This design was run with modified .lib files in place of the original ASAP7 PDK's. Gate delays, capacitances and power were changed (see the excerpt below), so these are not the results of the original ASAP7. The PDK's .lef, .gds and wire RC files are unchanged.

$ cat src/rtl/edge_event_recorder_pkg.sv
// Shared types for the edge event recorder: FSM states and the
// captured {timestamp, data} entry.
package edge_event_pkg;

  localparam int EV_TS_W   = 32;
  localparam int EV_DATA_W = 32;

  typedef enum logic [1:0] {
    WARMUP,
    ARMED,
    PAUSED
  } ev_state_e;

  typedef struct packed {
    logic [EV_TS_W-1:0]   ts;
    logic [EV_DATA_W-1:0] data;
  } ev_entry_t;

endpackage

$ cat src/rtl/edge_event_recorder_if.sv
// Valid/ready event port from the recorder to the downstream
// display/log consumer.
interface edge_event_recorder_if #(
  parameter int DATA_W = 32,
  parameter int TS_W   = 32
);

  logic              ev_valid;
  logic              ev_ready;
  logic [TS_W-1:0]   ev_ts;
  logic [DATA_W-1:0] ev_data;

  modport master (
    output ev_valid,
    output ev_ts,
    output ev_data,
    input  ev_ready
  );

  modport slave (
    input  ev_valid,
    input  ev_ts,
    input  ev_data,
    output ev_ready
  );

endinterface

$ cat src/rtl/edge_event_recorder_fifo.sv
// Synchronous FIFO of ev_entry_t; read data is the current head,
// a push becomes visible one cycle later.
module ev_sync_fifo
  import edge_event_pkg::*;
#(
  parameter  int DEPTH = 8,
  localparam int AW    = $clog2(DEPTH)
) (
  input  logic      clk,
  input  logic      rst,
  input  logic      push,
  input  ev_entry_t din,
  input  logic      pop,
  output ev_entry_t dout,
  output logic      full,
  output logic      empty,
  output logic [AW:0] level
);

  ev_entry_t   mem [DEPTH];
  logic [AW:0] wr_cnt;
  logic [AW:0] rd_cnt;
  logic        do_push;
  logic        do_pop;

  // One extra count bit separates full from empty; the low bits index mem.
  assign level   = wr_cnt - rd_cnt;
  assign full    = level == (AW+1)'(DEPTH);
  assign empty   = level == '0;
  assign do_pop  = pop & ~empty;
  assign do_push = push & (~full | do_pop);
  assign dout    = mem[rd_cnt[AW-1:0]];

  always_ff @(posedge clk) begin
    if (rst) begin
      wr_cnt <= '0;
      rd_cnt <= '0;
    end else begin
      if (do_push) wr_cnt <= wr_cnt + 1'b1;
      if (do_pop)  rd_cnt <= rd_cnt + 1'b1;
    end
  end

  always_ff @(posedge clk) begin
    if (do_push) mem[wr_cnt[AW-1:0]] <= din;
  end

endmodule

$ cat src/rtl/edge_event_recorder.sv
// Records rising edges of watch_data[0] as {ts, data} events into a FIFO.
// Define EVT_DROP_CNT_EN to add the saturating drop_cnt output.
module edge_event_recorder
  import edge_event_pkg::*;
#(
  parameter  int DATA_W = EV_DATA_W,
  parameter  int TS_W   = EV_TS_W,
  parameter  int DEPTH  = 8,
  localparam int LW     = $clog2(DEPTH) + 1
) (
  input  logic              clk,
  input  logic              rst,
  input  logic              en,
  input  logic [DATA_W-1:0] watch_data,
  edge_event_recorder_if.master ev,
  output logic [LW-1:0]     ev_level,
  output logic              overflow
`ifdef EVT_DROP_CNT_EN
  ,
  output logic [15:0]       drop_cnt
`endif
);

  ev_state_e       state;
  ev_state_e       nstate;
  logic            prev_lsb;
  logic [TS_W-1:0] ts;
  logic            evt;
  logic            pop;
  logic            full;
  logic            empty;
  logic            drop;
  ev_entry_t       din;
  ev_entry_t       head;

  always_ff @(posedge clk) begin
    if (rst) begin
      state    <= WARMUP;
      ts       <= '0;
      prev_lsb <= 1'b0;
      overflow <= 1'b0;
    end else begin
      state    <= nstate;
      ts       <= ts + 1'b1;
      prev_lsb <= watch_data[0];
      if (drop) overflow <= 1'b1;
    end
  end

  always_comb begin
    nstate = state;
    evt    = 1'b0;
    unique case (state)
      WARMUP: nstate = en ? ARMED : PAUSED;
      ARMED: begin
        evt = ~prev_lsb & watch_data[0];
        if (!en) nstate = PAUSED;
      end
      PAUSED: if (en) nstate = ARMED;
      default: nstate = WARMUP;
    endcase
  end

  assign din.ts   = ts;
  assign din.data = watch_data;
  assign pop      = ev.ev_valid & ev.ev_ready;
  assign drop     = evt & full & ~pop;

  ev_sync_fifo #(.DEPTH(DEPTH)) u_fifo (
    .clk   (clk),
    .rst   (rst),
    .push  (evt),
    .din   (din),
    .pop   (pop),
    .dout  (head),
    .full  (full),
    .empty (empty),
    .level (ev_level)
  );

  // Head fields read as zero while empty so reset leaves clean outputs.
  assign ev.ev_valid = ~empty;
  assign ev.ev_ts    = empty ? '0 : head.ts;
  assign ev.ev_data  = empty ? '0 : head.data;

`ifdef EVT_DROP_CNT_EN
  always_ff @(posedge clk) begin
    if (rst) begin
      drop_cnt <= '0;
    end else if (drop && drop_cnt != 16'hFFFF) begin
      drop_cnt <= drop_cnt + 1'b1;
    end
  end
`endif

endmodule

$ cat src/flat_wrapper.sv
// flat-port wrapper written by rule: the top's interface ports become plain ports
module edge_event_recorder_flat import edge_event_pkg::*;
#(
  parameter  int DATA_W = EV_DATA_W,
  parameter  int TS_W   = EV_TS_W,
  parameter  int DEPTH  = 8,
  localparam int LW     = $clog2(DEPTH) + 1
)
  (clk, rst, en, watch_data, ev_level, overflow, ev_ev_valid, ev_ev_ts, ev_ev_data, ev_ev_ready);
  edge_event_recorder_if #(.DATA_W(DATA_W), .TS_W(TS_W)) ev_i ();
  input  logic clk;
  input  logic rst;
  input  logic en;
  input  logic [DATA_W-1:0] watch_data;
  output logic [LW-1:0] ev_level;
  output logic overflow;
  output wire logic [$bits(ev_i.ev_valid)-1:0] ev_ev_valid;
  output wire logic [$bits(ev_i.ev_ts)-1:0] ev_ev_ts;
  output wire logic [$bits(ev_i.ev_data)-1:0] ev_ev_data;
  input wire logic [$bits(ev_i.ev_ready)-1:0] ev_ev_ready;
  assign ev_ev_valid = ev_i.ev_valid;
  assign ev_ev_ts = ev_i.ev_ts;
  assign ev_ev_data = ev_i.ev_data;
  assign ev_i.ev_ready = ev_ev_ready;
  edge_event_recorder #(.DATA_W(DATA_W), .TS_W(TS_W), .DEPTH(DEPTH)) u_core (.clk(clk), .rst(rst), .en(en), .watch_data(watch_data), .ev(ev_i), .ev_level(ev_level), .overflow(overflow));
endmodule
$ cat config.mk
export PLATFORM = asap7
export DESIGN_NAME = edge_event_recorder_flat
export DESIGN_NICKNAME = d
export VERILOG_FILES = /design/src/rtl/edge_event_recorder_pkg.sv /design/src/rtl/edge_event_recorder_if.sv /design/src/rtl/edge_event_recorder_fifo.sv /design/src/rtl/edge_event_recorder.sv /design/src/flat_wrapper.sv
export SDC_FILE = /design/constraint.sdc
export NUM_CORES = 1
export LEC_CHECK = 0
export BUFFER_PORTS_ARGS = -buffer_cell BUFx2_ASAP7_75t_R
export CORE_MARGIN = 1.5
export CORE_UTILIZATION = 55
export CORNER = TC
export CTS_CLUSTER_DIAMETER = 50
export CTS_CLUSTER_SIZE = 10
export DETAILED_ROUTE_END_ITERATION = 10
export GPL_ROUTABILITY_DRIVEN = 0
export GPL_TIMING_DRIVEN = 0
export PLACE_DENSITY_LB_ADDON = 0.12
export SETUP_SLACK_MARGIN = 20.0
export SLEW_MARGIN = 5
export SYNTH_ARGS = -nofsm -noshare
export SYNTH_HDL_FRONTEND = slang
export SYNTH_SLANG_ARGS = --single-unit
export TC_NLDM_LIB_FILES = /design/modified/asap7sc7p5t_AO_RVT_TT_nldm_211120.lib /design/modified/asap7sc7p5t_INVBUF_RVT_TT_nldm_220122.lib /design/modified/asap7sc7p5t_OA_RVT_TT_nldm_211120.lib /design/modified/asap7sc7p5t_SIMPLE_RVT_TT_nldm_211120.lib /design/modified/asap7sc7p5t_SEQ_RVT_TT_nldm_220123.lib
export TNS_END_PERCENT = 10
$ cat constraint.sdc
# times in ps, capacitances in fF
create_clock -name clk -period 704 [get_ports clk]
set_input_delay 140.8 -clock clk [delete_from_list [all_inputs] [get_ports clk]]
set_output_delay 140.8 -clock clk [all_outputs]
set_load 2 [all_outputs]
$ cat asap7_excerpts/config.mk
# From asap7/config.mk (excerpt)
# The design's config.mk overrides what is set with ?=.
export DONT_USE_CELLS          = *x1p*_ASAP7* *xp*_ASAP7*
export DONT_USE_CELLS          += SDF* ICG*
export IO_PLACER_H             ?= M4
export IO_PLACER_V             ?= M5
export MIN_ROUTING_LAYER       ?= M2
export MIN_CLK_ROUTING_LAYER   ?= M4
export MAX_ROUTING_LAYER       ?= M7
$ cat asap7_excerpts/tech.lef
# From asap7/lef/asap7_tech_1x_201209.lef (excerpt)
LAYER M2
  TYPE ROUTING ;
  DIRECTION HORIZONTAL ;
  WIDTH 0.018 ;
  PITCH 0.045 0.036 ;
END M2
LAYER M3
  TYPE ROUTING ;
  DIRECTION VERTICAL ;
  PITCH 0.036 ;
  WIDTH 0.018 ;
END M3
LAYER M4
  TYPE ROUTING ;
  DIRECTION HORIZONTAL ;
  PITCH 0.048 ;
  WIDTH 0.024 ;
END M4
LAYER M5
  TYPE ROUTING ;
  DIRECTION VERTICAL ;
  PITCH 0.048 ;
  WIDTH 0.024 ;
END M5
LAYER M6
  TYPE ROUTING ;
  DIRECTION HORIZONTAL ;
  PITCH 0.064 ;
  WIDTH 0.032 ;
END M6
LAYER M7
  TYPE ROUTING ;
  DIRECTION VERTICAL ;
  PITCH 0.064 ;
  WIDTH 0.032 ;
  TYPE ROUTING ;
  DIRECTION VERTICAL ;
END M7
# From asap7/lef/asap7sc7p5t_28_R_1x_220121a.lef (excerpt)
SITE asap7sc7p5t
  CLASS CORE ;
  SIZE 0.054 BY 0.270 ;
END asap7sc7p5t
$ cat asap7_excerpts/setRC.tcl
# From asap7/setRC.tcl (excerpt)
# kohm/um and fF/um, for estimates until the routed wires are extracted.
set_layer_rc -layer M2 -resistance 4.62311E-02 -capacitance 1.84542E-01
set_layer_rc -layer M3 -resistance 3.63251E-02 -capacitance 1.53955E-01
set_layer_rc -layer M4 -resistance 2.03083E-02 -capacitance 1.89434E-01
set_layer_rc -layer M5 -resistance 1.93005E-02 -capacitance 1.71593E-01
set_layer_rc -layer M6 -resistance 1.18619E-02 -capacitance 1.76146E-01
set_layer_rc -layer M7 -resistance 1.25311E-02 -capacitance 1.47030E-01
set_wire_rc -signal -resistance 3.23151E-02 -capacitance 1.73323E-01
set_wire_rc -clock -resistance 5.13971E-02 -capacitance 1.44549E-01
$ cat asap7_excerpts/modified/cells.lib
/* Modified .lib (not the original ASAP7 values) */
/* An excerpt, not the whole library; the values are the modified ones that the flow read. It holds,
   for a selection of cell families, the type with the most instances after synthesis of run 1. It
   also covers part of the worst setup path after layout of run 1. Some of that path's arcs have
   their delay table, with only the index points near the path's slews and loads. Of an arc's
   conditions, only those that set its delay on the path are kept. The other tables are samples, cut
   to their first index points. Units and nominal conditions, the same in each file, are given once.
   Everything else is left out. */
/* /design/modified/asap7sc7p5t_AO_RVT_TT_nldm_211120.lib (modified) */
library (asap7sc7p5t_AO_RVT_TT_nldm_211120) {
  delay_model : table_lookup;
  capacitive_load_unit (1,ff);
  leakage_power_unit : "1pW";
  time_unit : "1ps";
  voltage_unit : "1V";
  nom_voltage : 0.7;
  lu_table_template (delay_template_7x7_x1) {
    variable_1 : input_net_transition;
    variable_2 : total_output_net_capacitance;
  }
  cell (AO21x1_ASAP7_75t_R) {
    area : 0.08748;
    leakage_power () {
      value : 235.386;
    }
    pin (Y) {
      direction : output;
      function : "(A1 * A2) + (B)";
      timing () {
        related_pin : "A1";
        timing_sense : positive_unate;
        timing_type : combinational;
        cell_rise (delay_template_7x7_x1) {
          index_1 ("5, 10");
          index_2 ("0.72, 1.44");
          values ( \
            "13.6311, 16.3065", \
            "14.5368, 17.211" \
          );
        }
      }
    }
    pin (A1) {
      direction : input;
      capacitance : 0.539344;
    }
    pin (A2) {
      direction : input;
      capacitance : 0.552919;
    }
    pin (B) {
      direction : input;
      capacitance : 0.553615;
    }
  }
}
/* /design/modified/asap7sc7p5t_INVBUF_RVT_TT_nldm_220122.lib (modified) */
library (asap7sc7p5t_INVBUF_RVT_TT_nldm_211120) {
  lu_table_template (delay_template_7x7_x1) {
    variable_1 : input_net_transition;
    variable_2 : total_output_net_capacitance;
  }
  cell (BUFx2_ASAP7_75t_R) {
    area : 0.0729;
    leakage_power () {
      value : 231.924;
    }
    pin (Y) {
      direction : output;
      function : "A";
    }
    pin (A) {
      direction : input;
      capacitance : 0.406052;
    }
  }
  cell (BUFx3_ASAP7_75t_R) {
    area : 0.08748;
    pin (Y) {
      direction : output;
      function : "A";
      timing () {
        related_pin : "A";
        timing_sense : positive_unate;
        timing_type : combinational;
        cell_rise (delay_template_7x7_x1) {
          index_1 ("20, 40, 80, 160");
          index_2 ("1.44, 2.88");
          values ( \
            "24.6832, 27.5524", \
            "31.0088, 33.9635", \
            "39.5468, 42.6623", \
            "50.7533, 54.2357" \
          );
        }
      }
    }
    pin (A) {
      direction : input;
      capacitance : 0.478488;
    }
  }
  cell (INVx1_ASAP7_75t_R) {
    area : 0.04374;
    leakage_power () {
      value : 53.7167;
    }
    pin (Y) {
      direction : output;
      function : "!A";
    }
    pin (A) {
      direction : input;
      capacitance : 0.440149;
    }
  }
  cell (INVx2_ASAP7_75t_R) {
    area : 0.05832;
    pin (Y) {
      direction : output;
      function : "!A";
      timing () {
        related_pin : "A";
        timing_sense : negative_unate;
        timing_type : combinational;
        cell_rise (delay_template_7x7_x1) {
          index_1 ("10, 20");
          index_2 ("5.76, 11.52");
          values ( \
            "12.1974, 20.4277", \
            "14.962, 23.1213" \
          );
        }
      }
    }
    pin (A) {
      direction : input;
      capacitance : 0.846895;
    }
  }
}
/* /design/modified/asap7sc7p5t_OA_RVT_TT_nldm_211120.lib (modified) */
library (asap7sc7p5t_OA_RVT_TT_nldm_211120) {
  lu_table_template (delay_template_7x7_x1) {
    variable_1 : input_net_transition;
    variable_2 : total_output_net_capacitance;
  }
  power_lut_template (power_template_7x7_x1) {
    variable_1 : input_transition_time;
    variable_2 : total_output_net_capacitance;
  }
  cell (OA211x2_ASAP7_75t_R) {
    area : 0.11664;
    leakage_power () {
      value : 185.382;
    }
    pin (Y) {
      direction : output;
      function : "(A1 * B * C) + (A2 * B * C)";
      timing () {
        related_pin : "C";
        timing_sense : positive_unate;
        timing_type : combinational;
        when : "(A1 * A2 * B)";
        cell_fall (delay_template_7x7_x1) {
          index_1 ("10, 20, 40, 80");
          index_2 ("1.44, 2.88, 5.76");
          values ( \
            "30.5318, 33.7539, 38.8415", \
            "33.2622, 36.4807, 41.5448", \
            "39.3215, 42.5353, 47.6304", \
            "50.6321, 53.8982, 59.0024" \
          );
        }
      }
      internal_power () {
        related_pin : "C";
        when : "(!A1 * A2 * B)";
        rise_power (power_template_7x7_x1) {
          index_1 ("5, 10, 20");
          index_2 ("1.44, 2.88");
          values ( \
            "0.133189, 0.137564", \
            "0.131794, 0.136268", \
            "0.130801, 0.134931" \
          );
        }
      }
    }
    pin (A1) {
      direction : input;
      capacitance : 0.47833;
    }
    pin (A2) {
      direction : input;
      capacitance : 0.50657;
    }
    pin (B) {
      direction : input;
      capacitance : 0.385936;
    }
    pin (C) {
      direction : input;
      capacitance : 0.396365;
    }
  }
}
/* /design/modified/asap7sc7p5t_SIMPLE_RVT_TT_nldm_211120.lib (modified) */
library (asap7sc7p5t_SIMPLE_RVT_TT_nldm_211120) {
  lu_table_template (delay_template_7x7_x1) {
    variable_1 : input_net_transition;
    variable_2 : total_output_net_capacitance;
  }
  power_lut_template (power_template_7x7_x1) {
    variable_1 : input_transition_time;
    variable_2 : total_output_net_capacitance;
  }
  cell (AND2x2_ASAP7_75t_R) {
    area : 0.08748;
    leakage_power () {
      value : 181.241;
    }
    pin (Y) {
      direction : output;
      function : "(A * B)";
    }
    pin (A) {
      direction : input;
      capacitance : 0.362494;
    }
    pin (B) {
      direction : input;
      capacitance : 0.394741;
    }
  }
  cell (AND3x1_ASAP7_75t_R) {
    area : 0.08748;
    pin (Y) {
      direction : output;
      function : "(A * B * C)";
      timing () {
        related_pin : "A";
        timing_sense : positive_unate;
        timing_type : combinational;
        cell_rise (delay_template_7x7_x1) {
          index_1 ("10, 20, 40");
          index_2 ("1.44, 2.88");
          values ( \
            "25.407, 31.4176", \
            "27.9976, 34.0675", \
            "32.6831, 38.8299" \
          );
        }
      }
    }
    pin (A) {
      direction : input;
      capacitance : 0.442316;
    }
    pin (B) {
      direction : input;
      capacitance : 0.414761;
    }
    pin (C) {
      direction : input;
      capacitance : 0.414217;
    }
  }
  cell (FAx1_ASAP7_75t_R) {
    area : 0.20412;
    leakage_power () {
      value : 352.234;
    }
    pin (CON) {
      direction : output;
      function : "(!A * !B) + (!A * !CI) + (!B * !CI)";
    }
    pin (SN) {
      direction : output;
      function : "(A * B * !CI) + (A * !B * CI) + (!A * B * CI) + (!A * !B * !CI)";
      timing () {
        related_pin : "CON";
        timing_sense : negative_unate;
        timing_type : combinational_rise;
        when : "(!A * !B * CI)";
        cell_rise (delay_template_7x7_x1) {
          index_1 ("20, 40, 80");
          index_2 ("0.72, 1.44");
          values ( \
            "21.2795, 26.9413", \
            "28.0182, 35.2188", \
            "36.9909, 47.0938" \
          );
        }
      }
    }
    pin (A) {
      direction : input;
      capacitance : 1.29714;
    }
    pin (B) {
      direction : input;
      capacitance : 1.41766;
    }
    pin (CI) {
      direction : input;
      capacitance : 1.06107;
    }
  }
  cell (NAND2x1_ASAP7_75t_R) {
    area : 0.08748;
    leakage_power () {
      value : 139.59;
    }
    pin (Y) {
      direction : output;
      function : "(!A) + (!B)";
      timing () {
        related_pin : "B";
        timing_sense : negative_unate;
        timing_type : combinational;
        cell_fall (delay_template_7x7_x1) {
          index_1 ("10, 20, 40");
          index_2 ("1.44, 2.88");
          values ( \
            "11.5074, 16.1442", \
            "14.6819, 19.8752", \
            "18.9271, 25.9472" \
          );
        }
      }
      internal_power () {
        related_pin : "B";
        rise_power (power_template_7x7_x1) {
          index_1 ("5, 10");
          index_2 ("0.72, 1.44, 2.88");
          values ( \
            "0.232674, 0.24193, 0.249426", \
            "0.22352, 0.230772, 0.23916" \
          );
        }
      }
    }
    pin (A) {
      direction : input;
      capacitance : 1.0595;
    }
    pin (B) {
      direction : input;
      capacitance : 1.05965;
    }
  }
  cell (NOR2x1_ASAP7_75t_R) {
    area : 0.08748;
    leakage_power () {
      value : 100.117;
    }
    pin (Y) {
      direction : output;
      function : "(!A * !B)";
      timing () {
        related_pin : "A";
        timing_sense : negative_unate;
        timing_type : combinational;
        cell_rise (delay_template_7x7_x1) {
          index_1 ("5, 10, 20");
          index_2 ("0.72, 1.44, 2.88");
          values ( \
            "9.30614, 12.1194, 17.6615", \
            "10.8138, 13.6492, 19.2202", \
            "13.2076, 16.3627, 21.9635" \
          );
        }
      }
    }
    pin (A) {
      direction : input;
      capacitance : 1.05143;
    }
    pin (B) {
      direction : input;
      capacitance : 1.06804;
    }
  }
  cell (OR3x1_ASAP7_75t_R) {
    area : 0.08748;
    leakage_power () {
      value : 124.471;
    }
    pin (Y) {
      direction : output;
      function : "(A) + (B) + (C)";
      timing () {
        related_pin : "A";
        timing_sense : positive_unate;
        timing_type : combinational;
        cell_rise (delay_template_7x7_x1) {
          index_1 ("5, 10, 20");
          index_2 ("0.72, 1.44, 2.88");
          values ( \
            "12.2403, 15.0558, 20.4062", \
            "13.782, 16.5921, 21.951", \
            "16.427, 19.2439, 24.6087" \
          );
        }
      }
    }
    pin (A) {
      direction : input;
      capacitance : 0.632915;
    }
    pin (B) {
      direction : input;
      capacitance : 0.591776;
    }
    pin (C) {
      direction : input;
      capacitance : 0.592082;
    }
  }
  cell (XOR2x2_ASAP7_75t_R) {
    area : 0.16038;
    leakage_power () {
      value : 318.262;
    }
    pin (Y) {
      direction : output;
      function : "(A * !B) + (!A * B)";
      timing () {
        related_pin : "A";
        timing_sense : positive_unate;
        timing_type : combinational;
        when : "!B";
        cell_rise (delay_template_7x7_x1) {
          index_1 ("5, 10");
          index_2 ("1.44, 2.88");
          values ( \
            "24.1892, 28.2916", \
            "25.4559, 29.5555" \
          );
        }
      }
    }
    pin (A) {
      direction : input;
      capacitance : 0.681419;
    }
    pin (B) {
      direction : input;
      capacitance : 0.719303;
    }
  }
}
/* /design/modified/asap7sc7p5t_SEQ_RVT_TT_nldm_220123.lib (modified) */
library (asap7sc7p5t_SEQ_RVT_TT_nldm_220123) {
  lu_table_template (delay_template_7x7) {
    variable_1 : input_net_transition;
    variable_2 : total_output_net_capacitance;
  }
  power_lut_template (passive_power_template_7x1) {
    variable_1 : input_transition_time;
  }
  cell (DFFHQNx1_ASAP7_75t_R) {
    area : 0.2916;
    leakage_power () {
      value : 252.711;
    }
    pin (QN) {
      direction : output;
      function : "IQN";
      timing () {
        related_pin : "CLK";
        timing_sense : non_unate;
        timing_type : rising_edge;
        cell_fall (delay_template_7x7) {
          index_1 ("10, 20, 40");
          index_2 ("0.72, 1.44");
          values ( \
            "35.8228, 39.7985", \
            "38.3091, 42.2859", \
            "42.5937, 46.5644" \
          );
        }
      }
    }
    pin (CLK) {
      direction : input;
      capacitance : 0.351305;
      internal_power () {
        when : "(!D * !QN)";
        fall_power (passive_power_template_7x1) {
          index_1 ("5, 10");
          values ( \
            "0.482023, 0.47914" \
          );
        }
      }
    }
    pin (D) {
      direction : input;
      capacitance : 0.413528;
    }
    ff (IQN,IQNN) {
      clocked_on : "CLK";
      next_state : "!D";
    }
  }
}
(results with the modified .lib)
* After elaboration in Yosys (flattened, before gate mapping)
Memories as Yosys holds them, arrays and structs flattened. A register that Yosys moved wholly into a read port is not among the register bits.
Index checks and enable logic that the tools add are counted.
** Cells by class
- Eq/ne operators :: 5
- Multiplexer cells :: 11
- $add $sub $neg :: 4
- Reduce and logical (&&, ||, !) cells :: 3
- Bitwise gates (word level) :: 11
** Operators by type and width (number)
- $mux 32 :: 2
- $add 32x1->32 const B :: 1
- $add 4x1->4 const B :: 2
- $and 1x1->1 :: 6
- $mux 2 :: 3
- $mux 3 :: 2
- $pmux 2 s3 :: 1
- $eq 4x4->1 const B :: 1
- $logic_not 4->1 :: 1
- $ne 2x2->1 const B :: 2
- $not 1->1 :: 4
- $sub 4x4->4 :: 1
- $mux 1 :: 3
- $eq 2x1->1 const B :: 1
- $eq 2x2->1 const B :: 1
- $logic_not 2->1 :: 1
- $reduce_and 2->1 :: 1
- $or 1x1->1 :: 1
** Storage, ports and cells
- Bits in registers :: 44
- Memories :: 1
- RAM bits :: 512
- Input port bits :: 36
** Memory list
- u_core.u_fifo.mem :: words 8, width 64, read ports 1, clocked after Yosys merged registers in 1, write ports 1, line edge_event_recorder_fifo.sv:20 : ev_entry_t mem [DEPTH];

* Logic depth before layout (Yosys ltp)
Gate-level depths: netlist of run 1.
- Word-level depth :: 9
- Mapped depth :: 13
- Mapped depth without buffers :: 11

* By module
From an unflattened synthesis of run 1, not the netlist that was laid out.
** Unflattened totals
- Cells, all modules :: 3085
- Area, all modules :: 386.530 sq um
** By module, submodules not included
- ev_sync_fifo :: area an instance 354.586 sq um, cells an instance 2797, instances 1
- edge_event_recorder :: area an instance 31.945 sq um, cells an instance 288, instances 1

* Least setup slack after synthesis of run 1
Ideal clock, no wire load.
- Kind :: register -> output
- Start :: register u_core.u_fifo.wr_cnt[2]
- End :: output port ev_ev_ts[23]
- Path buffers :: 6
- Data arrival time :: 418.7 ps
- Stages on the path, launching flop included :: 13
- Setup slack :: 144.5 ps
- Path through :: DFFHQNx1 -> BUFx2 -> INVx1 -> BUFx2 -> BUFx2 -> FAx1 -> XNOR2x2 -> XOR2x2 -> NAND2x1 -> BUFx2 -> BUFx2 -> AND3x1 -> BUFx2
** On the way
- Cells in the longest elaborated chain, start to end :: 3
** Ends and longest elaborated chain
- start: declaration :: line edge_event_recorder_fifo.sv:21 : logic [AW:0] wr_cnt;
- start signal: assignment :: line edge_event_recorder_fifo.sv:39 : if (do_push) wr_cnt <= wr_cnt + 1'b1;
- $sub 4x4->4 :: line edge_event_recorder_fifo.sv:27 : assign level = wr_cnt - rd_cnt;
- $logic_not 4->1 :: line edge_event_recorder_fifo.sv:29 : assign empty = level == '0;
- $mux 32 :: line edge_event_recorder.sv:83 : assign ev.ev_ts = empty ? '0 : head.ts;
- end: declaration :: line flat_wrapper.sv:18 : output wire logic [$bits(ev_i.ev_ts)-1:0] ev_ev_ts;
Every way passes these cells.

* Worst setup path after layout of run 1
- Start :: register u_core.u_fifo.wr_cnt[2]
- End :: output port ev_ev_data[22]
** On the way
- Cells in the longest elaborated chain, start to end :: 3
** Ends and longest elaborated chain
- $sub 4x4->4 :: line edge_event_recorder_fifo.sv:27
- $logic_not 4->1 :: line edge_event_recorder_fifo.sv:29
- $mux 32 :: line edge_event_recorder.sv:84 : assign ev.ev_data = empty ? '0 : head.data;
- end: declaration :: line flat_wrapper.sv:19 : output wire logic [$bits(ev_i.ev_data)-1:0] ev_ev_data;
Every way passes these cells.

* Use of the excerpt's cells after synthesis of run 1
** Cells by type
- DFFHQNx1 :: number 559, total area 163.004 sq um
- NAND2x1 :: number 378, total area 33.067 sq um
- INVx1 :: number 338, total area 14.784 sq um
- BUFx2 :: number 314, total area 22.891 sq um
- OA211x2 :: number 268, total area 31.260 sq um
- AO21x1 :: number 237, total area 20.733 sq um
- AND2x2 :: number 190, total area 16.621 sq um
- AND3x1 :: number 174, total area 15.222 sq um
- OR3x1 :: number 139, total area 12.160 sq um
- NOR2x1 :: number 38, total area 3.324 sq um
- BUFx3 :: number 27, total area 2.362 sq um
- XOR2x2 :: number 7, total area 1.123 sq um
- FAx1 :: number 2, total area 0.408 sq um
- INVx2 :: number 1, total area 0.058 sq um
- types not in the excerpt (21) :: number 472, total area 52.473 sq um
- total :: number 3144, total area 389.490 sq um

* Cell delays on the worst setup path of the routed design of run 1
Loads are pin plus wire capacitance. Wire resistance can move a delay away from a plain table lookup.
** Launch
- Kind :: register -> output
- Clock arrival at the launching flip-flop :: 120.7 ps
** Arcs
- DFFHQNx1 :: timing arc CLK->QN, edges rise->fall, input wire delay 0.0 ps, input slew 13.3 ps, fanout 1, load capacitance 1.03 fF, cell delay 38.3 ps, arrival at the output 159.0 ps
- BUFx6f :: timing arc A->Y, edges fall->fall, input wire delay 0.1 ps, input slew 16.1 ps, fanout 7, load capacitance 6.76 fF, cell delay 27.2 ps, arrival at the output 186.3 ps
- INVx2 :: timing arc A->Y, edges fall->rise, input wire delay 0.5 ps, input slew 15.7 ps, fanout 6, load capacitance 7.48 fF, cell delay 15.5 ps, arrival at the output 202.4 ps
- BUFx12f :: timing arc A->Y, edges rise->rise, input wire delay 1.8 ps, input slew 27.5 ps, fanout 10, load capacitance 9.68 fF, cell delay 28.0 ps, arrival at the output 232.2 ps
- BUFx12f :: timing arc A->Y, edges rise->rise, input wire delay 2.6 ps, input slew 18.4 ps, fanout 10, load capacitance 9.62 fF, cell delay 25.0 ps, arrival at the output 259.8 ps
- FAx1 :: timing arc A->CON, edges rise->fall, input wire delay 2.2 ps, input slew 17.5 ps, fanout 1, load capacitance 0.90 fF, cell delay 24.7 ps, arrival at the output 286.7 ps
- FAx1 :: timing arc CON->SN, edges fall->rise, input wire delay 0.0 ps, input slew 37.1 ps, fanout 1, load capacitance 0.54 fF, cell delay 25.3 ps, arrival at the output 312.0 ps
- BUFx3 :: timing arc A->Y, edges rise->rise, input wire delay 0.0 ps, input slew 41.2 ps, fanout 3, load capacitance 1.78 fF, cell delay 31.9 ps, arrival at the output 343.9 ps
- AND3x1 :: timing arc A->Y, edges rise->rise, input wire delay 0.3 ps, input slew 13.1 ps, fanout 3, load capacitance 2.69 fF, cell delay 31.3 ps, arrival at the output 375.5 ps
- NAND2x1 :: timing arc B->Y, edges rise->fall, input wire delay 0.3 ps, input slew 28.1 ps, fanout 3, load capacitance 1.90 fF, cell delay 18.3 ps, arrival at the output 394.0 ps
- BUFx6f :: timing arc A->Y, edges fall->fall, input wire delay 0.1 ps, input slew 22.0 ps, fanout 7, load capacitance 10.26 fF, cell delay 31.2 ps, arrival at the output 425.3 ps
- BUFx4f :: timing arc A->Y, edges fall->fall, input wire delay 3.7 ps, input slew 24.9 ps, fanout 10, load capacitance 8.52 fF, cell delay 34.5 ps, arrival at the output 463.5 ps
- OA211x2 :: timing arc C->Y, edges fall->fall, input wire delay 4.3 ps, input slew 28.8 ps, fanout 1, load capacitance 1.01 fF, cell delay 34.9 ps, arrival at the output 502.8 ps
- BUFx2 :: timing arc A->Y, edges fall->fall, input wire delay 0.1 ps, input slew 10.9 ps, fanout 1, load capacitance 2.16 fF, cell delay 26.5 ps, arrival at the output 529.5 ps
** End of the path
- Data arrival time :: 529.7 ps
- Data required time :: 563.2 ps
- Setup slack :: 33.5 ps

(results with the modified .lib)
==> results.sh, run 1 <==
export IMPL_outcome="completed"
export IMPL_synth_comb_area_leader="compound AO/OA/AOI/OAI gates"
export IMPL_synth_fa_ha_area_frac=0.00105
export IMPL_synth_simple_area_share=0.217
export IMPL_start_util=0.554
export IMPL_hold_viol=0
export IMPL_tritoncts="built"
export IMPL_drv_slew=0
export IMPL_skew_ps=12.1
export IMPL_crit_fanout=10
export IMPL_htreeDepth=2
export IMPL_drtIter0Drc=579
export IMPL_clk_pin_slew_worst_paths_ps=13
export IMPL_crit_type="reg2out"
export IMPL_synthXorXnorAreaFrac=0.00453
export IMPL_layout_area_overhead_vs_synth_pct=8.69
export IMPL_finalSetupTns_ps=0
export IMPL_clkLatencyLatePin_ps=121
export IMPL_synth_cell_types=35
export IMPL_synth_fp_nets=3182
export IMPL_dieArea_um2=877
export IMPL_grt_pass1_vias=25700
export IMPL_synth_flop_cell="DFFHQNx1"
export IMPL_ys_ff_latch=559
export IMPL_drive_gt1_frac=0.364
export IMPL_hpwl_um=7000
export IMPL_crit_path_end_kind="primary output"
export IMPL_yosysWarnings=1
export IMPL_routed_wire_length_per_instance_um=2.80
export IMPL_grt_usage=0.133
export IMPL_die_height_um=29.6
export IMPL_vias=28600
export IMPL_worst_endpoint_required_ps=563
export IMPL_grtUsagem2=0.304
export IMPL_p_int_mw=1.87
export IMPL_hold_buffers=0
export IMPL_synthArstFlopShare=0
export IMPL_top_usage_layer="M2"
export IMPL_grt_ovfl_total=0
export IMPL_syn_inst=3144
export IMPL_clkSinkCount=559
export IMPL_layout_nets=3324
export IMPL_grt_max_degree=16
export IMPL_stdcell_count=3534
export IMPL_fin_crit_sh=0.952
export IMPL_synth_commonest_cells="DFFHQNx1 (559), NAND2x1 (378), INVx1 (338)"
export IMPL_antennaDiodeCount=0
export IMPL_p_comb_frac=0.361
export IMPL_period_minus_slack_ps=671
export IMPL_maxCapViolCount=0
export IMPL_relSlewSlack=0.669
export IMPL_yosys_area_top_type="DFFHQNx1"
export IMPL_yosysMostFrequentCell="DFFHQNx1"
export IMPL_io_pins=106
export IMPL_placed_cells=3464
export IMPL_netlist_area_um2=389
export IMPL_setup_ws_ps=33.5
export IMPL_core_region_area_um2=703
export IMPL_wl_um=9890
export IMPL_drc_errors=0
export IMPL_grt_first_pass_wirelength_um=14600
export IMPL_leakage_nw=587
export IMPL_switchingPower_mw=0.819
export IMPL_pre_cts_slack_ps=34.2
export IMPL_root_buffer="BUFx8"
export IMPL_via_per_inst=8.10
export IMPL_first_pass_iters=4
export IMPL_synth_top_area_share=0.419
export IMPL_yosys_top_cells_area="DFFHQNx1 (42%), NAND2x1 (8.5%), OA211x2 (8.0%), BUFx2 (5.9%), AOI21x1 (5.6%)"
export IMPL_rows=98
export IMPL_io_buffers=74
export IMPL_tightest_slew_ps=106
export IMPL_ir_drop_mv=3.47
export IMPL_chipWidth_um=29.6
export IMPL_setup_violations_final=0
export IMPL_cts_buffers=61
export IMPL_synth_compound_area_frac=0.250
export IMPL_max_freq_ghz=1.49
export IMPL_clock_path_buffers=3
export IMPL_p_per_area_nw_per_um2=6350
export IMPL_switching_share=0.305
export IMPL_m3_usage=0.292
export IMPL_use_m4=0.0235
export IMPL_p_total_mw=2.69
export IMPL_syn_area_per_cell_um2=0.124
export IMPL_clkPwrFrac=0.292
export IMPL_synth_seq_area_share=0.419
export IMPL_hold_class="reg2reg"
export IMPL_start_kind="register"
export IMPL_drtAntennaViolNets=0
export IMPL_rsz0062_at_grt="true"
export IMPL_p_seq_frac=0.347
export IMPL_arrival_ps=530
==> sequential cells by signal, summed over array words and instances, names as in the netlist, named ones only <==
signal and cells:
u_core.overflow 1, u_core.prev_lsb 1, u_core.state 2, u_core.ts 32, u_core.u_fifo.mem 512, u_core.u_fifo.rd_cnt 4
u_core.u_fifo.wr_cnt 4
==> final cells by class <==
cell class	count	area (µm²)
clock inverter	1	0.321
sequential	559	163
multi-input combinational	1887	184
timing repair buffer	79	5.95
buffer	359	28.7
tap	246	7.17
inverter	339	14.9
clock buffer	64	19.6
fill	3707	280
==> worst max-delay path, stage by stage (launching register included) <==
cell,delay (ps)
DFFHQNx1,38
BUFx6f,27
INVx2,16
BUFx12f,28
BUFx12f,25
FAx1,50
BUFx3,32
AND3x1,31
NAND2x1,18
BUFx6f,31
BUFx4f,34
OA211x2,35
BUFx2,27
==> kinds of logic (layout without fill, tap and decap cells) <==
kind of cell	after synthesis	in the layout
AO/OA/AOI/OAI	918	918
XOR/XNOR	11	11
adder cells (fa/ha/maj)	2	2
buffers and inverters	698	842
flip-flops	559	559
AND/OR/NAND/NOR	956	956
==> worst paths after layout <==
path,from,endpoint,slack (ps),depth (start not counted)
min,u_core.u_fifo.mem[5][32]$_DFFE_PP_,u_core.u_fifo.mem[5][32]$_DFFE_PP_,38,1
max,u_core.u_fifo.wr_cnt[2]$_SDFFE_PP0P_,ev_ev_data[22],33,12
max reg2reg,u_core.u_fifo.wr_cnt[2]$_SDFFE_PP0P_,u_core.u_fifo.mem[3][56]$_DFFE_PP_,199,13
min reg2reg,u_core.u_fifo.mem[5][32]$_DFFE_PP_,u_core.u_fifo.mem[5][32]$_DFFE_PP_,38,1
==> power groups by stage <==
| stage | clock (mW) | combinational (mW) | sequential, mW |
|---|---|---|---|
| 5_1_grt | 0.819 | 1.01 | 0.935 |
| 6_report | 0.785 | 0.971 | 0.932 |
| 3_3_place_gp | 0 | 0.939 | 0.952 |
| 3_5_place_dp | 0 | 0.945 | 0.953 |
| 2_1_floorplan | 0 | 0.736 | 0.949 |
| 4_1_cts | 0.788 | 0.963 | 0.932 |
==> stage by stage <==
stage / cell area [µm²] / hold WS, ps / util
floorplan: 389 / 37.1 / -
global placement: 402 / 38.0 / 0.572
detailed placement: 402 / 38.3 / 0.572
CTS: 423 / 38.4 / 0.601
global route: 423 / 39.2 / 0.602
finish: 423 / 38.1 / 0.602
==> timing repair <==
item,4_1_cts,5_1_grt
pin swaps,3,2
resized for setup,21,4
endpoints found under the setup margin,65,63
gates cloned,0,0
setup buffers,3,2
==> placed cells by master, fill, tap and decap left out, types with 2 or more instances in the layout <==
cell type / count
DFFHQNx1: 559
BUFx2: 381
NAND2x1: 378
INVx1: 337
OA211x2: 268
AO21x1: 237
OA21x2: 208
AND2x2: 190
AOI21x1: 186
AND3x1: 174
OR3x1: 139
BUFx16f: 58
NOR2x1: 38
BUFx3: 30
OAI21x1: 17
BUFx6f: 13
OR2x2: 11
OR4x1: 10
XOR2x2: 7
OR5x1: 7
BUFx4f: 6
BUFx12f: 5
BUFx8: 5
XNOR2x2: 4
BUFx4: 3
INVx2: 2
AND4x1: 2
AOI211x1: 2
FAx1: 2
==> routing by layer <==
layer	up-vias	wire length, µm
M7	-	0
M3	1926	5050
M6	0	6
M1	10600	-
M2	15900	3560
M4	228	1040
M5	4	237
Power figures use the tool's default switching activity.
==> inputs of run 2 (changes only) <==
CTS_BUF_LIST = BUFx4_ASAP7_75t_R BUFx8_ASAP7_75t_R   (was not set)
(results with the modified .lib)
==> run 2 against run 1 <==
Effect of this change:
- worst hold slack gained 0.13 ps
- count of clock-buffer cells in the layout unchanged
- die area did not move
- flip-flop and latch count did not move
- critical path type unchanged
==> results.sh, run 2 (synthesis results as in run 1) <==
export IMPL_cpPeakStageDelay_ps=49
export IMPL_rsz0062_at_grt="false"
export IMPL_max_freq_ghz=1.51
export IMPL_period_minus_slack_ps=663
export IMPL_drive_gt1_frac=0.364
export IMPL_tritoncts="built"
export IMPL_regToRegStartpoint="u_core.u_fifo.wr_cnt[2]$_SDFFE_PP0P_"
export IMPL_grt_pass1_vias=25700
export IMPL_grt_usage=0.133
export IMPL_m2_length_um=3550
export IMPL_root_buffer="BUFx8"
export IMPL_start_kind="register"
export IMPL_finalSetupTns_ps=0
export IMPL_arrival_ps=522
export IMPL_drc_errors=0
export IMPL_drv_slew=0
export IMPL_wl_um=9880
export IMPL_clkSinkCount=559
export IMPL_r2r_cells=14
export IMPL_slowest_stage="FAx1"
export IMPL_clk_pin_slew_worst_paths_ps=17
export IMPL_cts_buffers=61
export IMPL_wl_m4_um=1030
export IMPL_core_region_area_um2=703
export IMPL_clock_path_buffers=3
export IMPL_hold_end="u_core.u_fifo.mem[5][32]$_DFFE_PP_"
export IMPL_reg2reg_slack_ps=198
export IMPL_worstPathCellList="BUFx4f, INVx2, BUFx6f, BUFx12f, FAx1, BUFx3, AND3x1, NAND2x1, BUFx6f, BUFx4f, OA211x2, BUFx2"
export IMPL_grt_first_pass_wirelength_um=14600
export IMPL_antennaDiodeCount=0
export IMPL_wl_m3_um=5050
export IMPL_final_common_cell="DFFHQNx1"
export IMPL_p_per_area_nw_per_um2=5790
export IMPL_stdcell_count=3534
export IMPL_worstHoldStart="u_core.u_fifo.mem[5][32]$_DFFE_PP_"
export IMPL_hold_class="reg2reg"
export IMPL_crit_path_end_kind="primary output"
export IMPL_hold_worst_slack_ps=38.2
export IMPL_worst_endpoint_required_ps=563
export IMPL_placed_cells=3464
export IMPL_grt_max_degree=16
export IMPL_outcome="completed"
export IMPL_die_height_um=29.6
export IMPL_drtAntennaViolNets=0
export IMPL_vias=28400
export IMPL_start_util=0.554
export IMPL_routed_wire_length_per_instance_um=2.79
export IMPL_skew_ps=7.03
export IMPL_largest_reg_flops=512
export IMPL_final_area_um2=415
export IMPL_hold_path_cell_count=1
export IMPL_dieArea_um2=877
export IMPL_r2r_end="u_core.u_fifo.mem[3][56]$_DFFE_PP_"
export IMPL_pre_cts_slack_ps=34.2
export IMPL_layout_area_overhead_vs_synth_pct=6.43
export IMPL_maxCapViolCount=0
export IMPL_hpwl_um=7000
export IMPL_layout_nets=3324
export IMPL_routed_top_layer="M6"
export IMPL_tightest_slew_ps=106
export IMPL_io_buffers=74
export IMPL_ir_drop_mv=2.72
export IMPL_fin_crit_sh=0.942
export IMPL_chipWidth_um=29.6
export IMPL_htreeDepth=2
export IMPL_drtIter0Drc=565
export IMPL_hold_viol=0
export IMPL_grt_ovfl_total=0
export IMPL_crit_fanout=10
export IMPL_relSlewSlack=0.668
export IMPL_leakage_nw=559
export IMPL_crit_type="reg2out"
export IMPL_rows=98
export IMPL_via_per_inst=8.04
export IMPL_final_cell_mix="DFFHQNx1 (559), BUFx2 (380), NAND2x1 (378)"
export IMPL_placed_area_um2=402
export IMPL_setup_ws_ps=40.9
export IMPL_clkLatencyLatePin_ps=108
export IMPL_first_pass_iters=4
export IMPL_io_pins=106
export IMPL_setup_violations_final=0
==> run 2: changes by cell type in the layout (fill, tap and decap cells not counted), sizes merged <==
cell / delta
CKINVDC: -1
INV: +1
==> run 2: how the worst max path moves through the flow <==
stage	depth (start not counted)	slack, ps	start	end
finish	12	41	u_core.u_fifo.wr_cnt[2]$_SDFFE_PP0P_	ev_ev_data[8]
global placement	13	37	u_core.u_fifo.wr_cnt[2]$_SDFFE_PP0P_	ev_ev_ts[30]
CTS	13	24	u_core.u_fifo.wr_cnt[2]$_SDFFE_PP0P_	ev_ev_ts[30]
detailed placement	13	34	u_core.u_fifo.wr_cnt[2]$_SDFFE_PP0P_	ev_ev_ts[30]
global route	13	21	u_core.u_fifo.wr_cnt[2]$_SDFFE_PP0P_	ev_ev_ts[27]
floorplan	12	145	u_core.u_fifo.wr_cnt[2]$_SDFFE_PP0P_	ev_ev_ts[23]
==> run 2: area by class of cell <==
| type | instances | area [µm²] |
|---|---|---|
| plain buffers | 359 | 28.6 |
| clock buffers | 64 | 11.1 |
| clock inverters | 1 | 0.0729 |
| fillers | 3733 | 288 |
| inverters | 339 | 14.9 |
| multi-input cells | 1887 | 184 |
| flip-flops and latches | 559 | 163 |
| well taps | 246 | 7.17 |
| repair buffers | 79 | 5.95 |
==> run 2: report_power, final <==
part	switching, mW	internal, mW	total, mW
Sequential	0.0382	0.888	0.927
Clock	0.250	0.252	0.502
Combinational	0.481	0.487	0.969
==> run 2: critical path, delay by kind of cell (launching register included) <==
family / cells / cell delay (ps)
buf+inv: 8 / 228
simple gates: 2 / 50
compound gates: 1 / 34
flops: 1 / 38
fa+ha+maj: 1 / 49
==> run 2: timing repair <==
| item | CTS | global route |
|---|---|---|
| endpoints found under the setup margin | 65 | 63 |
| hold buffers | 0 | 0 |
| gates resized for setup | 20 | 3 |
| pin swaps | 2 | 3 |
| setup buffers | 2 | 3 |
==> run 2: routing by layer <==
layer,vias up,GRT usage
M7,-,0
M2,15800,0.304
M1,10600,-
M4,206,0.0227
M3,1882,0.292
M6,0,0
M5,4,0.0230
==> run 2: per-stage QoR <==
step / power (mW) / utilization
2_1_floorplan: 1.68 / -
3_3_place_gp: 1.89 / 0.572
3_5_place_dp: 1.90 / 0.572
4_1_cts: 2.39 / 0.589
5_1_grt: 2.48 / 0.590
6_report: 2.40 / 0.590
==> inputs of run 3 (changes only) <==
PLACE_DENSITY_LB_ADDON = 0.25   (was 0.12)
(results with the modified .lib)
==> run 3 against run 2 <==
Effect of this change:
- clock skew fell by 0.42 ps
- wire length fell by 1.2%
- count of clock-buffer cells in the layout fell by 2
- combinational power barely moved
- setup slack got worse by 3.3 ps
- critical path depth did not move
- sequential share of layout area rose by 0.054 points
- final cell count fell by 0.14%
- largest power group unchanged
==> results.sh, run 3 (synthesis results as in run 1) <==
export IMPL_outcome="completed"
export IMPL_r2r_cells=13
export IMPL_dieArea_um2=877
export IMPL_layout_nets=3322
export IMPL_hpwl_um=6900
export IMPL_crit_type="reg2out"
export IMPL_switchingPower_mw=0.770
export IMPL_final_util=0.589
export IMPL_tightest_slew_ps=109
export IMPL_final_common_cell="DFFHQNx1"
export IMPL_drtIter0Drc=467
export IMPL_fin_crit_sh=0.947
export IMPL_clk_pin_slew_worst_paths_ps=17
export IMPL_largest_reg_flops=512
export IMPL_hold_path_cell_count=1
export IMPL_grt_pass1_vias=25600
export IMPL_root_buffer="BUFx8"
export IMPL_grt_ovfl_total=0
export IMPL_maxCapViolCount=0
export IMPL_grt_max_degree=15
export IMPL_routed_wire_length_per_instance_um=2.76
export IMPL_ir_drop_mv=2.74
export IMPL_vias=28300
export IMPL_die_height_um=29.6
export IMPL_core_region_area_um2=703
export IMPL_io_pins=106
export IMPL_clkSinkCount=559
export IMPL_leakage_nw=558
export IMPL_final_cell_mix="DFFHQNx1 (559), BUFx2 (380), NAND2x1 (377)"
export IMPL_p_int_mw=1.62
export IMPL_htreeDepth=2
export IMPL_max_freq_ghz=1.50
export IMPL_p_seq_frac=0.388
export IMPL_regToRegStartpoint="u_core.u_fifo.wr_cnt[2]$_SDFFE_PP0P_"
export IMPL_crit_fanout=10
export IMPL_finalSetupTns_ps=0
export IMPL_chipWidth_um=29.6
export IMPL_rsz0062_at_grt="true"
export IMPL_clock_path_buffers=3
export IMPL_p_per_area_nw_per_um2=5770
export IMPL_first_pass_iters=4
export IMPL_arrival_ps=526
export IMPL_reg2reg_slack_ps=194
export IMPL_placed_cells=3464
export IMPL_io_buffers=74
export IMPL_start_kind="register"
export IMPL_skew_ps=6.61
export IMPL_r2r_end="u_core.u_fifo.mem[3][44]$_DFFE_PP_"
export IMPL_layout_area_overhead_vs_synth_pct=6.28
export IMPL_grt_usage=0.131
export IMPL_antennaDiodeCount=0
export IMPL_relSlewSlack=0.661
export IMPL_tritoncts="built"
export IMPL_drv_slew=0
export IMPL_stdcell_count=3529
export IMPL_period_minus_slack_ps=666
export IMPL_drtAntennaViolNets=0
export IMPL_start_util=0.554
export IMPL_hold_viol=0
export IMPL_wl_um=9760
export IMPL_hold_end="u_core.u_fifo.mem[5][36]$_DFFE_PP_"
export IMPL_via_per_inst=8.03
export IMPL_grt_first_pass_wirelength_um=14400
export IMPL_setup_violations_final=0
export IMPL_drc_errors=0
export IMPL_crit_path_end_kind="primary output"
export IMPL_switching_share=0.323
export IMPL_hold_class="reg2reg"
export IMPL_clkPwrFrac=0.207
export IMPL_rows=98
export IMPL_clkLatencyLatePin_ps=107
export IMPL_p_comb_frac=0.405
export IMPL_hold_buffers=0
export IMPL_worst_endpoint_required_ps=563
export IMPL_drive_gt1_frac=0.363
export IMPL_worstHoldStart="u_core.u_fifo.mem[5][36]$_DFFE_PP_"
export IMPL_cts_buffers=61
## run 3: worst max path at each step
stage | end | cells after the start | startpoint
4_1_cts | ev_ev_ts[26] | 13 | u_core.u_fifo.wr_cnt[2]$_SDFFE_PP0P_
5_1_grt | ev_ev_ts[23] | 13 | u_core.u_fifo.wr_cnt[2]$_SDFFE_PP0P_
6_report | ev_ev_data[23] | 12 | u_core.u_fifo.wr_cnt[2]$_SDFFE_PP0P_
3_5_place_dp | ev_ev_ts[26] | 13 | u_core.u_fifo.wr_cnt[2]$_SDFFE_PP0P_
2_1_floorplan | ev_ev_ts[23] | 12 | u_core.u_fifo.wr_cnt[2]$_SDFFE_PP0P_
3_3_place_gp | ev_ev_ts[26] | 13 | u_core.u_fifo.wr_cnt[2]$_SDFFE_PP0P_
## run 3: per-stage QoR
step                setup WS [ps]  power, mW  hold WS (ps)  area (µm²)
floorplan                     145       1.68          37.1         389
finish                       37.6       2.39          38.3         414
detailed placement           26.8       1.90          38.3         402
global route                 17.1       2.46          39.7         414
CTS                          20.1       2.38          38.5         413
global placement             34.7       1.89          38.0         402
## run 3: metal layers
layer	track usage	routed length, µm	vias up
M5	0.0198	200	8
M1	-	-	10600
M3	0.285	4970	2006
M6	0	6	0
M4	0.0286	1140	206
M7	0	0	-
M2	0.300	3440	15500
## run 3: layout make-up
cell class              instances  area, µm²
fillers                      3704        289
repair buffers                 77       5.72
plain buffers                 359       28.6
flip-flops and latches        559        163
multi-input cells            1887        184
clock buffers                  62       10.8
inverters                     339       14.9
well taps                     246       7.17
## run 3: critical path: stages, from the launching register on
cell      delay (ps)
DFFHQNx1          41
BUFx6f            26
INVx2             13
BUFx12f           28
BUFx6f            28
FAx1              35
XNOR2x2           46
XOR2x2            46
NAND2x2           15
BUFx6f            29
BUFx4f            36
OA211x2           35
BUFx2             26
## run 3: timing repair
| item | CTS | global route |
|---|---|---|
| setup buffers | 1 | 2 |
| pin swaps | 2 | 3 |
| setup endpoints to repair | 65 | 64 |
| resized for setup | 20 | 5 |
## run 3: power by group through the flow
stage / Combinational, mW / Sequential, mW / Clock [mW]
detailed placement: 0.946 / 0.953 / 0
floorplan: 0.736 / 0.949 / 0
CTS: 0.960 / 0.928 / 0.493
global route: 1.01 / 0.930 / 0.521
finish: 0.968 / 0.927 / 0.493
global placement: 0.940 / 0.952 / 0
